`src/rtl/mult_div_sequencer_pkg.sv`:
```
// Shared encodings for the mult/div sequencer and the main control unit.
package mult_div_sequencer_pkg;

  localparam logic [2:0] ST_IDLE = 3'd0;
  localparam logic [2:0] ST_PREP = 3'd1;
  localparam logic [2:0] ST_ITER = 3'd2;
  localparam logic [2:0] ST_FIX  = 3'd3;
  localparam logic [2:0] ST_DONE = 3'd4;

  localparam logic MD_OP_MULT = 1'b0;
  localparam logic MD_OP_DIV  = 1'b1;

endpackage

```
`src/rtl/mult_div_sequencer_md_iter_core.sv`:
```
// Iterative mult/div datapath: one shift-add or restoring-subtract step per enable.
module md_iter_core
  import mult_div_sequencer_pkg::*;
#(
  parameter int WIDTH = 32
) (
  input  logic             clk,
  input  logic             reset_n,
  input  logic             ld,
  input  logic             ld_opnd,
  input  logic [WIDTH-1:0] ld_hi,
  input  logic [WIDTH-1:0] ld_lo,
  input  logic [WIDTH-1:0] opnd_i,
  input  logic             en,
  input  logic             op_div,
  output logic [WIDTH-1:0] hi_o,
  output logic [WIDTH-1:0] lo_o
);

  logic [WIDTH-1:0] hi_q, hi_d, lo_q, lo_d, opnd_q, opnd_d;
  logic [WIDTH:0]   sum, rem_sh, diff;

  always_comb begin
    sum    = {1'b0, hi_q} + {1'b0, opnd_q};
    rem_sh = {hi_q, lo_q[WIDTH-1]};
    diff   = rem_sh - {1'b0, opnd_q};
    hi_d   = hi_q;
    lo_d   = lo_q;
    opnd_d = opnd_q;
    if (ld) begin
      hi_d = ld_hi;
      lo_d = ld_lo;
      if (ld_opnd) opnd_d = opnd_i;
    end else if (en) begin
      if (op_div == MD_OP_DIV) begin
        // diff[WIDTH] set means the trial subtract went negative: restore
        if (!diff[WIDTH]) begin
          hi_d = diff[WIDTH-1:0];
          lo_d = {lo_q[WIDTH-2:0], 1'b1};
        end else begin
          hi_d = rem_sh[WIDTH-1:0];
          lo_d = {lo_q[WIDTH-2:0], 1'b0};
        end
      end else if (lo_q[0]) begin
        hi_d = sum[WIDTH:1];
        lo_d = {sum[0], lo_q[WIDTH-1:1]};
      end else begin
        hi_d = {1'b0, hi_q[WIDTH-1:1]};
        lo_d = {hi_q[0], lo_q[WIDTH-1:1]};
      end
    end
  end

  always_ff @(posedge clk or negedge reset_n) begin
    if (!reset_n) begin
      hi_q   <= '0;
      lo_q   <= '0;
      opnd_q <= '0;
    end else begin
      hi_q   <= hi_d;
      lo_q   <= lo_d;
      opnd_q <= opnd_d;
    end
  end

  assign hi_o = hi_q;
  assign lo_o = lo_q;

endmodule

```
`src/rtl/mult_div_sequencer.sv`:
```
// MIPS mult/div sequencer: FSM, iteration counter, sign handling and HI/LO registers.
// Optional MD_UNSIGNED_OPS_EN adds op_unsigned for multu/divu.
//   state | meaning
//   IDLE  | waiting for start
//   PREP  | capture magnitudes/signs/op, load core
//   ITER  | WIDTH core iterations
//   FIX   | conditional negate of the raw result
//   DONE  | done pulse, HI/LO write unless divide-by-zero
module mult_div_sequencer
  import mult_div_sequencer_pkg::*;
#(
  parameter int WIDTH = 32
) (
  input  logic             clk,
  input  logic             reset_n,
  input  logic             start,
  input  logic             op_div,
`ifdef MD_UNSIGNED_OPS_EN
  input  logic             op_unsigned,
`endif
  input  logic             abort,
  input  logic [WIDTH-1:0] src_a,
  input  logic [WIDTH-1:0] src_b,
  output logic             busy,
  output logic             done,
  output logic             hilo_w,
  output logic             div_zero,
  output logic [WIDTH-1:0] hi_out,
  output logic [WIDTH-1:0] lo_out
);

  localparam int CW = $clog2(WIDTH) + 1;

  logic [2:0]       state_q, state_d;
  logic [CW-1:0]    cnt_q, cnt_d;
  logic             op_div_q, neg_res_q, neg_a_q, dz_q;
  logic [WIDTH-1:0] hi_q, lo_q;
  logic             is_unsigned, sign_a, sign_b;
  logic [WIDTH-1:0] mag_a, mag_b, fix_hi, fix_lo;
  logic             core_ld, core_ld_opnd, core_en;
  logic [WIDTH-1:0] core_ld_hi, core_ld_lo, core_opnd, core_hi, core_lo;

`ifdef MD_UNSIGNED_OPS_EN
  assign is_unsigned = op_unsigned;
`else
  assign is_unsigned = 1'b0;
`endif

  always_comb begin
    state_d = state_q;
    cnt_d   = cnt_q;
    case (state_q)
      ST_IDLE: if (start && !abort) state_d = ST_PREP;
      ST_PREP: begin
        if (abort) state_d = ST_IDLE;
        else if (op_div == MD_OP_DIV && src_b == '0) state_d = ST_DONE;
        else begin
          state_d = ST_ITER;
          cnt_d   = '0;
        end
      end
      ST_ITER: begin
        if (abort) state_d = ST_IDLE;
        else if (cnt_q == CW'(WIDTH - 1)) state_d = ST_FIX;
        else cnt_d = cnt_q + CW'(1);
      end
      ST_FIX:  state_d = abort ? ST_IDLE : ST_DONE;
      ST_DONE: state_d = ST_IDLE;
      default: state_d = ST_IDLE;
    endcase
  end

  always_comb begin
    sign_a = src_a[WIDTH-1] & ~is_unsigned;
    sign_b = src_b[WIDTH-1] & ~is_unsigned;
    mag_a  = sign_a ? -src_a : src_a;
    mag_b  = sign_b ? -src_b : src_b;

    fix_hi = core_hi;
    fix_lo = core_lo;
    if (op_div_q == MD_OP_DIV) begin
      if (neg_res_q) fix_lo = -core_lo;
      if (neg_a_q)   fix_hi = -core_hi;
    end else if (neg_res_q) begin
      {fix_hi, fix_lo} = -{core_hi, core_lo};
    end

    // mult: lo=multiplier, opnd=multiplicand; div: lo=dividend, opnd=divisor
    core_ld      = 1'b0;
    core_ld_opnd = 1'b0;
    core_ld_hi   = '0;
    core_ld_lo   = '0;
    core_opnd    = '0;
    if (state_q == ST_PREP) begin
      core_ld      = 1'b1;
      core_ld_opnd = 1'b1;
      core_ld_lo   = (op_div == MD_OP_DIV) ? mag_a : mag_b;
      core_opnd    = (op_div == MD_OP_DIV) ? mag_b : mag_a;
    end else if (state_q == ST_FIX) begin
      core_ld    = 1'b1;
      core_ld_hi = fix_hi;
      core_ld_lo = fix_lo;
    end
    core_en = (state_q == ST_ITER);
  end

  md_iter_core #(.WIDTH(WIDTH)) u_core (
    .clk     (clk),
    .reset_n (reset_n),
    .ld      (core_ld),
    .ld_opnd (core_ld_opnd),
    .ld_hi   (core_ld_hi),
    .ld_lo   (core_ld_lo),
    .opnd_i  (core_opnd),
    .en      (core_en),
    .op_div  (op_div_q),
    .hi_o    (core_hi),
    .lo_o    (core_lo)
  );

  always_ff @(posedge clk or negedge reset_n) begin
    if (!reset_n) begin
      state_q   <= ST_IDLE;
      cnt_q     <= '0;
      op_div_q  <= MD_OP_MULT;
      neg_res_q <= 1'b0;
      neg_a_q   <= 1'b0;
      dz_q      <= 1'b0;
      hi_q      <= '0;
      lo_q      <= '0;
    end else begin
      state_q <= state_d;
      cnt_q   <= cnt_d;
      if (state_q == ST_PREP) begin
        op_div_q  <= op_div;
        neg_res_q <= sign_a ^ sign_b;
        neg_a_q   <= sign_a;
        dz_q      <= (op_div == MD_OP_DIV) && (src_b == '0);
      end
      if (state_q == ST_DONE && !dz_q) begin
        hi_q <= core_hi;
        lo_q <= core_lo;
      end
    end
  end

  assign busy     = (state_q == ST_PREP) || (state_q == ST_ITER) || (state_q == ST_FIX);
  assign done     = (state_q == ST_DONE);
  assign hilo_w   = (state_q == ST_DONE) && !dz_q;
  assign div_zero = (state_q == ST_DONE) && dz_q;
  assign hi_out   = hi_q;
  assign lo_out   = lo_q;

endmodule

```
`config.mk`:
```
export PLATFORM = ihp-sg13g2
export DESIGN_NAME = mult_div_sequencer
export DESIGN_NICKNAME = d
export VERILOG_FILES = /design/src/rtl/mult_div_sequencer_pkg.sv /design/src/rtl/mult_div_sequencer_md_iter_core.sv /design/src/rtl/mult_div_sequencer.sv
export SDC_FILE = /design/constraint.sdc
export NUM_CORES = 1
export LEC_CHECK = 0
export BUFFER_PORTS_ARGS = -buffer_cell sg13g2_buf_2
export CAP_MARGIN = 10
export CORE_MARGIN = 25
export CORE_UTILIZATION = 65
export CTS_BUF_LIST = sg13g2_buf_4
export DETAILED_ROUTE_END_ITERATION = 6
export HOLD_SLACK_MARGIN = 0.08
export PLACE_DENSITY = 0.87
export SLEW_MARGIN = 5
export SYNTH_ARGS = -nofsm -noshare
export SYNTH_HDL_FRONTEND = slang
export SYNTH_SLANG_ARGS = --single-unit
```
`constraint.sdc`:
```
create_clock -name clk -period 6.6 [get_ports clk]
set_input_delay 0.66 -clock clk [delete_from_list [all_inputs] [get_ports clk]]
set_output_delay 0.66 -clock clk [all_outputs]
set_load 0.05 [all_outputs]
```
* Word-level counts from Yosys, hierarchy flattened
Cells that the tools add are included.
** Word-level totals
- Logic and storage cells :: 91
- Bits of input ports :: 69
- Flip-flop bits (word level) :: 173
- Output and inout bits :: 68
** Operators by class
- Add/subtract/negate cells :: 8
- Muxes and demuxes :: 40
- Reduce and logical (&&, ||, !) cells :: 17
- Equality and inequality tests :: 14
- Bitwise gates (word level) :: 1
** Operators by type and width (count)
- $mux W32 :: 24
- $neg A32 Y32 :: 4
- $neg A64 Y64 :: 1
- $add A32 B32 Y33 :: 1
- $sub A33 B32 Y33 :: 1
- $logic_not A32 Y1 :: 1
- $mux W6 :: 4
- $mux W3 :: 6
- $pmux W3 S4 :: 1
- $pmux W6 S2 :: 1
- $ne A2 B2 Y1 const B :: 5
- $ne A5 B5 Y1 const B :: 2
- $add A6 B1 Y6 const B :: 1
- $eq A3 B2 Y1 const B :: 2
- $eq A6 B5 Y1 const B :: 1
- $reduce_and A2 Y1 :: 3
- $reduce_and A5 Y1 :: 1
- $logic_and A1 B1 Y1 :: 4
- $mux W1 :: 4
- $ne A4 B4 Y1 const B :: 1
- $reduce_bool A2 Y1 :: 2
- $eq A3 B1 Y1 const B :: 1
- $eq A3 B3 Y1 const B :: 1
- $logic_not A3 Y1 :: 1
- 5 further kinds :: 7

* Longest topological paths before layout
Gate-level depths: netlist of the first run.
- Depth in word-level cells :: 6
- Gate-level depth with buffers :: 21

* By module
Synthesis of the first run repeated with hierarchy kept, for this count alone.
** Unflattened totals
- Cells, all modules :: 2501
- Area total of the unflattened synthesis :: 32144.4 um^2
** Modules (own cells, without submodules)
- md_iter_core :: seq. area each 4702.9 um^2, cells an instance 1439, times used 1, area an instance 18075.7 um^2
- mult_div_sequencer :: seq. area each 3772.1 um^2, cells an instance 1062, times used 1, area an instance 14068.7 um^2

* Worst setup path before layout of the first run
OpenSTA, ideal clock, no wires.
- Path kind :: in2reg
- From :: in src_a[0]
- To :: reg u_core.lo_q[31], in the netlist u_core.lo_o[31]
- Setup time :: 0.128 ns
- Data required time :: 6.472 ns
- Stages on the path :: 19
- Data arrival time :: 2.825 ns
- Path slack :: 3.646 ns
- Path through :: buf_2 -> or4_1 -> buf_2 -> nor4_2 -> nand4_1 -> buf_1 -> nor4_2 -> nand2b_1 -> or4_1 -> buf_2 -> or4_1 -> buf_1 -> nor3_2 -> nand3b_1 -> or2_1 -> nor2b_1 -> a221oi_1 -> a21oi_1 -> o21ai_1
** On the way
- Word-level cells in the longest chain between the ends :: 5
** Ends and longest elaborated chain
- start: declaration :: RTL line mult_div_sequencer.sv:22 : input logic [WIDTH-1:0] src_a,
- $neg A32 Y32 :: RTL line mult_div_sequencer.sv:76 : mag_a = sign_a ? -src_a : src_a;
- $mux W32 :: RTL line mult_div_sequencer.sv:76
- $mux W32 :: RTL line mult_div_sequencer.sv:97 : core_ld_lo = (op_div == MD_OP_DIV) ? mag_a : mag_b;
- $mux W32 :: RTL line mult_div_sequencer.sv:94 : if (state_q == ST_PREP) begin
- $mux W32 :: RTL line mult_div_sequencer_md_iter_core.sv:30 : if (ld) begin
- end signal: assignment :: RTL line mult_div_sequencer_md_iter_core.sv:61 : lo_q <= lo_d;
- end: declaration :: RTL line mult_div_sequencer_md_iter_core.sv:20 : logic [WIDTH-1:0] hi_q, hi_d, lo_q, lo_d, opnd_q, opnd_d;
Every way passes these cells.
A chain may end at the register's enable or synchronous reset.

* Final worst setup path of the first run
- From :: reg u_core.opnd_q[2]
- To :: reg u_core.hi_q[14], in the netlist u_core.hi_o[14]
** On the way
- Word-level cells in the longest chain between the ends :: 5
** Ends and longest elaborated chain
- start: declaration :: RTL line mult_div_sequencer_md_iter_core.sv:20
- start signal: assignment :: RTL line mult_div_sequencer_md_iter_core.sv:62 : opnd_q <= opnd_d;
- $sub A33 B32 Y33 or $add A32 B32 Y33 (tied branches) :: RTL line mult_div_sequencer_md_iter_core.sv:26, mult_div_sequencer_md_iter_core.sv:24
- $mux W32, on equally long branches :: RTL line mult_div_sequencer_md_iter_core.sv:37, mult_div_sequencer_md_iter_core.sv:44
- $mux W32 (*) :: RTL line mult_div_sequencer_md_iter_core.sv:35 : if (op_div == MD_OP_DIV) begin
- $mux W32 (*) :: RTL line mult_div_sequencer_md_iter_core.sv:34 : end else if (en) begin
- $mux W32 (*) :: RTL line mult_div_sequencer_md_iter_core.sv:30
- end signal: assignment :: RTL line mult_div_sequencer_md_iter_core.sv:60 : hi_q <= hi_d;
- end: declaration :: RTL line mult_div_sequencer_md_iter_core.sv:20
Mark *: on every way between the ends. The rest lies on a longest branch, timed or not. The select of a mux whose other input is x is not followed.

==> results.md, run 1 <==
* Outcome: finished, violations left
* Failing checks: fanout limit
* Length of the first detailed-routing pass in iterations at 5
* Final ANT Viol Nets at 0
* Portion of total power attributed to the clock network at 10.7%
* Top cell type by total area after synthesis: dfrbpq_1
* Total standard cell area after synthesis at 26,500 um2
* Setup TNS at 0 ns
* Critical path fanouts, max at 8
* Fin Clk Skew at 0.0212 ns
* F_max at 0.305 GHz
* Sw frac at 40.4%
* Register area share after synthesis at 32.0%
* Main synth FF type: dfrbpq_1
* Routed vias/inst at 7.14
* Clock-pin slew reported for the worst setup and hold paths after clock tree synthesis at 0.05 ns
* Cell variety after synth at 35
* Yosys warning total at 1
* Endpoint arrival time on the critical path at 3.56 ns
* Max-slew violation total from the final report at 0
* Clk buf depth at 3
* Leading cell types in the layout, fill and taps excluded: 284 x o21ai_1, 223 x nand2_1, 191 x buf_1
* Leading cell type in the layout, fill and taps excluded: o21ai_1
* Average wire per standard cell at 29.7 um
* Final routed wirelength across all metal layers at 63,900 um
* Largest net degree at the start of global routing at 17
* Post-synthesis average cell area at 13.1 um2
* Antenna diode count at 0
* Number of H-tree levels at 5
* Number of DRC markers in iteration 0 at 1,491
* Hold-fix buffers at CTS at 0
* Initial core utilization at 65.8%
* Global-route usage over all layers at 13.2%
* Post-CTS setup repair buffer count at 0
* Synthesis-stage register bit count at 173
* Wire length of the first global-routing pass at 97,900 um
* Startpoint type of the worst setup path: flop
* Share of the core filled with cells in the final layout at 69.2%
* Slew HR at 79.2%
* Area growth, synth to finish at 5.13%
* Type of the worst min-delay path: flop to flop
* Leftover overflow at the end of global routing at 0
* HPWL reported at the end of detailed placement at 51,100 um
* Count of inserted tapcells at 0
* Minimum clock period after layout at 3.28 ns
* Via count of the first global-routing pass at 14,290
* Resized Gates After CTS at 0
* Proportion of power drawn by combinational gates at 47.2%
* Clock tree from TritonCTS: done
* Antenna violations before repair at 0
* Metal3 layer wire length in the routed design at 28,900 um
* Placer Congestion at 0.600
* Clock tree sinks at 173
* Clock buffers created by TritonCTS at 49
* Synthesized Nets at 2,087
* Horiz. Die Dim at 252 um
* Length of routed Metal4 wiring at 6120 um
* Top post-synthesis cells by area: dfrbpq_1 32%, o21ai_1 9.7%, xnor2_1 7.0%
* Post-layout worst setup margin at 3.32 ns
* Proportion of layout cells with a drive suffix above 1 at 9.30%
* Sequential share of power at 42.1%
* Clock Tree Root: buf_4
* Count of input and output buffers at 136
* Die height at 252 um
* Number of endpoints failing setup at the final stage at 0
* Synthesized instance count at 2,018
* Worst VDD drop at 3.98 mV
* Max Cap Violations at 0
* Cell internal pwr at 3.13 mW
* Final clock period utilization by the worst path at 49.7%
* Total DRC errors in the routed layout at 0
* Max-fanout violation count at 1
* Total Die Area at 63,500 um2
* RSZ-0062 raised after global routing: false
* Io pins at 137
* Final net count at 2,208
* Transition time at the pin with the least slew margin at 0.521 ns
* Final hold vios at 0
* Placement Setup Slack at 3.29 ns
* Static Leak at 918 nW
* Routed via count at 15,358
* Class of the most critical setup path: flop to flop
* Power density cells at 189 nW/um2
* Clock insertion delay at the later pin of the skew report at 0.41 ns
* Total net switching power at 2.13 mW
* Metal2 routed wirelength after detailed routing at 28,600 um
* Yosys top cell area share at 32.0%
* CORE AREA at 40,300 um2
* Endpoint required time on the critical path at 6.89 ns
* Design Power at 5.26 mW
* FP Rows at 53
* Capturing element type of the critical path: flop
logic make-up (layout without fill, tap and decap cells):
group	Yosys count	count (layout)	synth area share [%]
AOI/OAI and AO/OA	529	529	20.3
xor gates and xnor gates	175	175	9.58
and+or+nand+nor	733	733	23.7
buffers and inverters	332	464	9.26
DFF	173	173	32.0
muxes	76	76	5.20
final timing paths:
check	startpoint	slack, ns	endpoint	cells past startpoint
min in group asynchronous	reset_n	0.50	cnt_q[3]	1
hold / removal	hi_out[7]	0.28	hi_out[7]	2
hold reg to reg	hi_out[7]	0.28	hi_out[7]	2
max in group asynchronous	reset_n	4.57	u_core.lo_o[9]	7
setup reg to reg	u_core.opnd_q[2]	3.32	u_core.hi_o[14]	16
setup / recovery	u_core.opnd_q[2]	3.32	u_core.hi_o[14]	16
worst max-delay path: stages, from the launching register on:
cell and delay (ns):
dfrbpq_1 0.20, buf_1 0.17, nand2b_1 0.12, nand3_1 0.10, nand4_1 0.10, nand4_1 0.32, a21o_1 0.23, a221oi_1 0.26
o21ai_1 0.23, a21oi_1 0.15, nor2_1 0.08, a221oi_1 0.40, buf_1 0.35, nand2_1 0.13, xnor2_1 0.12, a21o_1 0.14
o21ai_1 0.07
layer usage:
layer	share of wire [%]	GRT usage [%]	up-vias
Metal4	9.6	0.951	34
Metal3	45	21.0	992
Metal1	-	-	7234
Metal2	45	31.9	7098
Metal5	0.39	0.0275	-
synth_stat cells, types with 16 or more instances:
master / number
or2_1: 29
mux2_1: 76
a221oi_1: 75
or3_1: 16
buf_2: 40
nand3_1: 35
nor3_1: 67
and2_1: 16
a22oi_1: 35
dfrbpq_1: 173
nand2_1: 223
a21o_1: 29
nor2_1: 176
a21oi_1: 106
buf_1: 205
xor2_1: 48
inv_1: 73
o21ai_1: 284
nand2b_1: 59
nor4_1: 16
nor2b_1: 39
xnor2_1: 127
layout make-up:
class	count	area, um2
Timing Repair Buffer	327	2620
Fill cell	2016	12400
Clock buffer	49	711
Clock inverter	13	70.8
Sequential cell	173	8480
Multi-Input combinational cell	1513	15600
Inverter	75	412
power by group through the flow:
stage / Combinational [mW] / Sequential, mW / Clock (mW)
CTS: 2.43 / 2.21 / 0.557
floorplan: 1.90 / 2.19 / 0
finish: 2.48 / 2.21 / 0.564
global route: 2.70 / 2.25 / 0.609
detailed placement: 2.41 / 2.22 / 0
global placement: 2.35 / 2.21 / 0
sequential cells by signal (all words and copies together), names as in the netlist, 3 cells and up:
register,count
cnt_q,6
u_core.lo_o,32
u_core.opnd_q,32
state_q,3
lo_out,32
u_core.hi_o,32
hi_out,32
per-stage QoR:
| stage | hold slack, ns | cells | area, um2 |
|---|---|---|---|
| final | 0.284 | 2150 | 27900 |
| after global routing | 0.299 | 2150 | 27900 |
| after CTS | 0.287 | 2150 | 27900 |
| after detailed placement | 0.275 | 2088 | 27100 |
| after global placement | 0.270 | 2088 | 27100 |
| after floorplan | 0.261 | 2018 | 26500 |
Note: power is estimated with default switching activity, not from simulation.
==> run 2: changes to the inputs <==
CORE_UTILIZATION = 57   (was 65)
PLACE_DENSITY = 0.81   (was 0.87)
clock period = 2.7 ns   (was 6.6 ns; I/O delays follow)
==> results.md, run 2 (synthesized netlist as in run 1, its figures left out) <==
* Proportion of layout cells with a drive suffix above 1 at 10.5% (+1.2 points)
* Static Leak at 1190 nW (+30%)
* Finished Cell Area at 28,800 um2 (+3.2%)
* Global-route usage over all layers at 12.0% (-1.2 points)
* Routed vias/inst at 6.90 (-3.3%)
* Horiz. Die Dim at 266 um (+5.4%)
* Fin Clk Skew at 0.0179 ns (-0.00326 ns)
* Endpoint required time on the critical path at 2.99 ns (-3.90 ns)
* Antenna violations before repair at 0 (unchanged)
* Clock Tree Root: buf_4
* Capturing element type of the critical path: flop
* Largest net degree at the start of global routing at 17 (unchanged)
* Non-Filler Instances at 2,244 (+4.4%)
* Endpoint arrival time on the critical path at 2.89 ns (-0.67 ns)
* Initial core utilization at 58.2% (-7.6 points)
* F_max at 0.384 GHz (+26%)
* Type of the worst min-delay path: input port to asynchronous set/reset pin
* Transition time at the pin with the least slew margin at 0.558 ns (+0.0375 ns)
* Total DRC errors in the routed layout at 0 (unchanged)
* Power density cells at 462 nW/um2 (+140%)
* Leading cell types in the layout, fill and taps excluded: 284 x o21ai_1, 264 x buf_1, 223 x nand2_1
* Number of endpoints failing setup at the final stage at 0 (unchanged)
* Outcome: finished, violations left
* Count of inserted tapcells at 0 (unchanged)
* Post-layout worst setup margin at 0.0978 ns (-3.22 ns)
* CORE AREA at 45,500 um2 (+13%)
* Placer Congestion at 0.573 (-4.5%)
* Antenna diode count at 0 (unchanged)
* Length of the first detailed-routing pass in iterations at 6 (+1)
* Total Die Area at 70,600 um2 (+11%)
* Average wire per standard cell at 29.1 um (-2.1%)
* Failing checks: fanout limit
* Number of H-tree levels at 5 (unchanged)
* Final routed wirelength across all metal layers at 65,300 um (+2.2%)
* Area growth, synth to finish at 8.44%
* Placement Setup Slack at -0.0783 ns (-3.37 ns)
* Worst VDD drop at 20.0 mV (+400%)
* Number of DRC markers in iteration 0 at 1,513 (+1.5%)
* Final hold vios at 0 (unchanged)
* Startpoint type of the worst setup path: flop
* Total placed cells including tap cells at 2,169 (+3.9%)
* Final ANT Viol Nets at 0 (unchanged)
* Layout fillers at 2,415 (+20%)
* Critical path fanouts, max at 6 (-2)
* Clock tree sinks at 173 (unchanged)
* Final clock period utilization by the worst path at 96.4% (+47 points)
* Count of input and output buffers at 136 (unchanged)
* Max-fanout violation count at 1 (unchanged)
* Clock insertion delay at the later pin of the skew report at 0.41 ns (about the same)
* Clock-pin slew reported for the worst setup and hold paths after clock tree synthesis at 0.05 ns (about the same)
* Slew HR at 77.7% (-1.5 points)
* Via count of the first global-routing pass at 14,494 (+1.4%)
* Max-slew violation total from the final report at 0 (unchanged)
* Length of routed Metal4 wiring at 5820 um (-4.9%)
* Class of the most critical setup path: flop to flop
* Highest metal used: Metal5
* Clock buffers created by TritonCTS at 49 (unchanged)
* Final net count at 2,302 (+4.3%)
* Routed via count at 15,494 (+0.89%)
* RSZ-0062 raised after global routing: true
* Clock tree from TritonCTS: done
* Hold WS at 0.147 ns (-0.138 ns)
* Metal2 routed wirelength after detailed routing at 29,700 um (+3.8%)
* Clk buf depth at 3 (unchanged)
* Leading cell type in the layout, fill and taps excluded: o21ai_1
* HPWL reported at the end of detailed placement at 52,700 um (+3.1%)
* Wire length of the first global-routing pass at 99,500 um (+1.5%)
* Metal3 layer wire length in the routed design at 29,700 um (+2.7%)
* Placed instance area at 27,800 um2 (+2.4%)
* Die height at 266 um (+5.4%)
* Io pins at 137 (unchanged)
* Max Cap Violations at 0 (unchanged)
* Minimum clock period after layout at 2.60 ns (-0.675 ns)
* Leftover overflow at the end of global routing at 0 (unchanged)
* FP Rows at 56 (+5.7%)
## run 2: worst max-delay path, stage by stage (launching register included)
cell	delay, ns
dfrbpq_1	0.18
buf_1	0.13
a21o_1	0.13
a21oi_1	0.11
a221oi_1	0.24
o21ai_1	0.15
a221oi_1	0.16
buf_2	0.13
a21oi_1	0.08
a221oi_1	0.25
a21o_1	0.17
o21ai_1	0.08
o21ai_1	0.15
o21ai_1	0.12
xnor2_1	0.10
mux2_1	0.19
a21o_1	0.11
## run 2: final cells by class
type                            count  area [um2]  share of cell area (%)
Sequential cell                   173        8480                    29.5
Multi-Input combinational cell   1513       15700                    54.5
Clock inverter                     13        70.8                   0.246
Timing Repair Buffer              421        3410                    11.9
Clock buffer                       49         711                    2.47
Inverter                           75         412                    1.43
## run 2: routing by layer
layer | track usage, % | up-vias
Metal5 | 0 | -
Metal4 | 0.992 | 15
Metal3 | 19.4 | 913
Metal2 | 28.4 | 7142
Metal1 | - | 7424
## run 2: timing repair
item,in CTS,in global routing
gates resized for setup,1,16
setup endpoints to repair,2,29
setup buffers,1,10
hold buffers,1,1
pin swaps,1,23
endpoints found under the hold margin,2,1
## run 2: through the flow
| step | total power, mW | utilization, % | TNS (ns) |
|---|---|---|---|
| 6_report | 13.3 | 63.2 | 0 |
| 3_5_place_dp | 11.7 | 61.0 | -0.0984 |
| 2_1_floorplan | 9.98 | - | 0 |
| 4_1_cts | 13.0 | 62.8 | 0 |
| 5_1_grt | 14.0 | 63.2 | -0.174 |
| 3_3_place_gp | 11.5 | 61.0 | 0 |
## run 2: power breakdown
group	switching [mW]	total [mW]	internal (mW)
Sequential	0.679	5.37	4.69
Combinational	3.94	6.54	2.60
Clock	0.694	1.37	0.679
Total	5.31	13.3	7.98
## run 2: worst paths after layout
kind / start / end / slack, ns / cells after the start
worst max-delay path: u_core.opnd_q[0] / u_core.hi_o[30] / 0.1 / 16
worst min-delay path: reset_n / u_core.lo_o[24] / 0.15 / 1
worst max register to register: u_core.opnd_q[0] / u_core.hi_o[30] / 0.1 / 16
worst min register to register: hi_out[10] / hi_out[10] / 0.28 / 2
max in group asynchronous: reset_n / lo_out[18] / 1.77 / 4
min in group clk: src_a[0] / u_core.opnd_q[0] / 0.17 / 3
==> run 3: changes to the inputs <==
SKIP_CTS_REPAIR_TIMING = 1   (was unset)
clock period = 2.1 ns   (was 2.7 ns; I/O delays follow)
==> results.md, run 3 (synthesized netlist as in run 1, its figures left out) <==
* Total placed cells including tap cells at 2,402 (+11%)
* Post-layout worst setup margin at -0.423 ns (-0.521 ns)
* F_max at 0.396 GHz (+3.1%)
* Metal3 layer wire length in the routed design at 31,300 um (+5.1%)
* Average wire per standard cell at 28.4 um (-2.4%)
* Startpoint of the worst hold path: src_a[30]
* Clock Tree Root: buf_4
* Length of the first detailed-routing pass in iterations at 5 (-1)
* Leading cell type in the layout, fill and taps excluded: buf_1
* Endpoint arrival time on the critical path at 2.82 ns (-0.07 ns)
* Final hold vios at 0 (unchanged)
* Worst Reg2Reg Path Length in Cells at 17 (+1)
* Worst VDD drop at 22.6 mV (+13%)
* Storage element area at 8490 um2 (+0.15%)
* Class of the most critical setup path: flop to flop
* Count of input and output buffers at 136 (unchanged)
* Minimum clock period after layout at 2.52 ns (-0.0789 ns)
* Length of routed Metal4 wiring at 7360 um (+27%)
* Type of the worst min-delay path: input port to flop
* Layout fillers at 2,272 (-5.9%)
* Sequential share of power at 36.2% (-4.2 points)
* Initial core utilization at 58.2% (unchanged)
* Cell repeated most along the worst path: o21ai_1
* Total Die Area at 70,600 um2 (unchanged)
* FF-to-FF setup slack at -0.42 ns (-0.52 ns)
* Clk buf depth at 3 (unchanged)
* Largest net degree at the start of global routing at 17 (unchanged)
* Design Power at 18.2 mW (+37%)
* Endpoint required time on the critical path at 2.39 ns (-0.60 ns)
* HPWL reported at the end of detailed placement at 56,600 um (+7.5%)
* Startpoint type of the worst setup path: flop
* FP Rows at 56 (unchanged)
* Count of cells along the worst hold path at 4
* Leftover overflow at the end of global routing at 0 (unchanged)
* Global-route usage over all layers at 12.9% (+0.93 points)
* Capturing element type of the critical path: flop
* Number of H-tree levels at 5 (unchanged)
* Number of cells on the critical path at 17 (+1)
* Endpoint of the worst hold-timing path: u_core.opnd_q[30]
* Clock tree from TritonCTS: done
* Max Cap Violations at 0 (unchanged)
* Stage delay of the slowest cell on the critical path at 0.23 ns (-0.02 ns)
* Fin Clk Skew at 0.0215 ns (+0.00353 ns)
* Leading cell types in the layout, fill and taps excluded: 468 x buf_1, 284 x o21ai_1, 222 x nand2_1
* Placed instance area at 29,700 um2 (+6.9%)
* Proportion of layout cells with a drive suffix above 1 at 12.6% (+2.1 points)
* Number of endpoints failing setup at the final stage at 35 (+35)
* Clock insertion delay at the later pin of the skew report at 0.41 ns (about the same)
* Area growth, synth to finish at 16.3%
* Metal2 routed wirelength after detailed routing at 31,900 um (+7.6%)
* Finished Cell Area at 30,800 um2 (+7.3%)
* Transition time at the pin with the least slew margin at 0.408 ns (-0.150 ns)
* Critical path fanouts, max at 3 (-3)
* Clock tree sinks at 173 (unchanged)
* Io pins at 137 (unchanged)
* Max-slew violation total from the final report at 0 (unchanged)
* Final ANT Viol Nets at 0 (unchanged)
* Antenna violations before repair at 0 (unchanged)
* Total DRC errors in the routed layout at 0 (unchanged)
* Count of inserted tapcells at 0 (unchanged)
* Antenna diode count at 0 (unchanged)
* Failing checks: fanout limit, setup timing
* Die height at 266 um (unchanged)
* Final net count at 2,548 (+11%)
* Area of combinational cells with multiple inputs at 15,800 um2 (+0.75%)
* Routed vias/inst at 6.72 (-2.7%)
* Final routed wirelength across all metal layers at 70,700 um (+8.3%)
* Clock-pin slew reported for the worst setup and hold paths after clock tree synthesis at 0.05 ns (about the same)
* Buffering stage count on the worst path with inverters included at 3 (+1)
* Outcome: finished, violations left
* Library cell contributing the largest single delay on the critical path: a221oi_1
* Largest delay contributor family on the critical path: compound AO/OA/AOI/OAI gates
* Slew HR at 83.7% (+6.0 points)
* Total net switching power at 7.32 mW (+38%)
* RR Endpoint: u_core.hi_o[30]
* Launch instance of the worst register-to-register path: u_core.opnd_q[1]
* Number of DRC markers in iteration 0 at 1,553 (+2.6%)
* Hold WS at 0.171 ns (+0.0241 ns)
* RSZ-0062 raised after global routing: true
* Placer Congestion at 0.581 (+1.3%)
* Cell-by-cell listing of the critical path: buf_8, and3_1, a21oi_2, a221oi_1, o21ai_1, a221oi_1, buf_2, a21oi_2, a221oi_1, buf_2, a21o_1, o21ai_1, o21ai_1, o21ai_1, xnor2_1, mux2_1, a21o_1
* Proportion of power drawn by combinational gates at 53.9% (+4.7 points)
* Cell internal pwr at 10.9 mW (+37%)
* CORE AREA at 45,500 um2 (unchanged)
* Routed via count at 16,722 (+7.9%)
* Final clock period utilization by the worst path at 120% (+24 points)
* Non-Filler Instances at 2,490 (+11%)
* Via count of the first global-routing pass at 15,343 (+5.9%)
* Portion of total power attributed to the clock network at 9.9% (-0.4 points)
* Wire length of the first global-routing pass at 106,000 um (+6.5%)
* Horiz. Die Dim at 266 um (unchanged)
* Power density cells at 591 nW/um2 (+28%)
* Sw frac at 40.2% (+0.23 points)
* Max-fanout violation count at 1 (unchanged)
* Static Leak at 1090 nW (-8.4%)
* Clock buffers created by TritonCTS at 49 (unchanged)
==> run 3: worst max-delay path by stage <==
stage	from	to	slack, ns
2_1_floorplan	src_a[0]	u_core.lo_o[31]	-0.38
3_3_place_gp	u_core.opnd_q[17]	u_core.hi_o[26]	-0.32
3_5_place_dp	u_core.opnd_q[5]	u_core.hi_o[3]	-0.45
4_1_cts	u_core.opnd_q[23]	u_core.hi_o[14]	-0.50
5_1_grt	u_core.opnd_q[1]	u_core.hi_o[30]	-0.59
6_report	u_core.opnd_q[1]	u_core.hi_o[30]	-0.42
==> run 3: through the flow <==
stage	util [%]	setup slack, ns	TNS [ns]
final	67.7	-0.423	-10.77
after global routing	67.7	-0.594	-15.76
after CTS	66.9	-0.495	-14.03
after detailed placement	65.2	-0.446	-18.70
after global placement	65.2	-0.324	-12.33
after floorplan	-	-0.381	-4.47
==> run 3: final cells by class <==
cell class              count  share of cell area, %
inverters                  75                   1.39
repair buffers            667                   17.3
clock inverters            13                  0.229
clock buffers              49                   2.31
multi-input cells        1513                   51.2
flip-flops and latches    173                   27.5
==> run 3: metal layers <==
metal | track usage, % | share of wire, % | vias to the layer above
Metal2 | 31.1 | 45 | 7652
Metal3 | 20.5 | 44 | 1115
Metal4 | 1.12 | 10 | 34
Metal5 | 0.0296 | 0.31 | -
Metal1 | - | - | 7921
==> run 3: worst register-to-register path: cells and delay by family (launching register included) <==
family | cells | stage delay, ns
flops | 1 | 0.20
compound gates | 11 | 1.45
buf+inv | 3 | 0.33
xor+xnor | 1 | 0.11
mux | 1 | 0.18
simple gates | 1 | 0.15
==> run 3: power by group through the flow <==
stage	logic [mW]	clock network (mW)	registers (mW)
2_1_floorplan	6.23	0	6.88
3_3_place_gp	9.09	0	6.58
3_5_place_dp	9.37	0	6.62
4_1_cts	9.46	1.79	6.56
5_1_grt	10.6	1.95	6.68
6_report	9.82	1.80	6.59
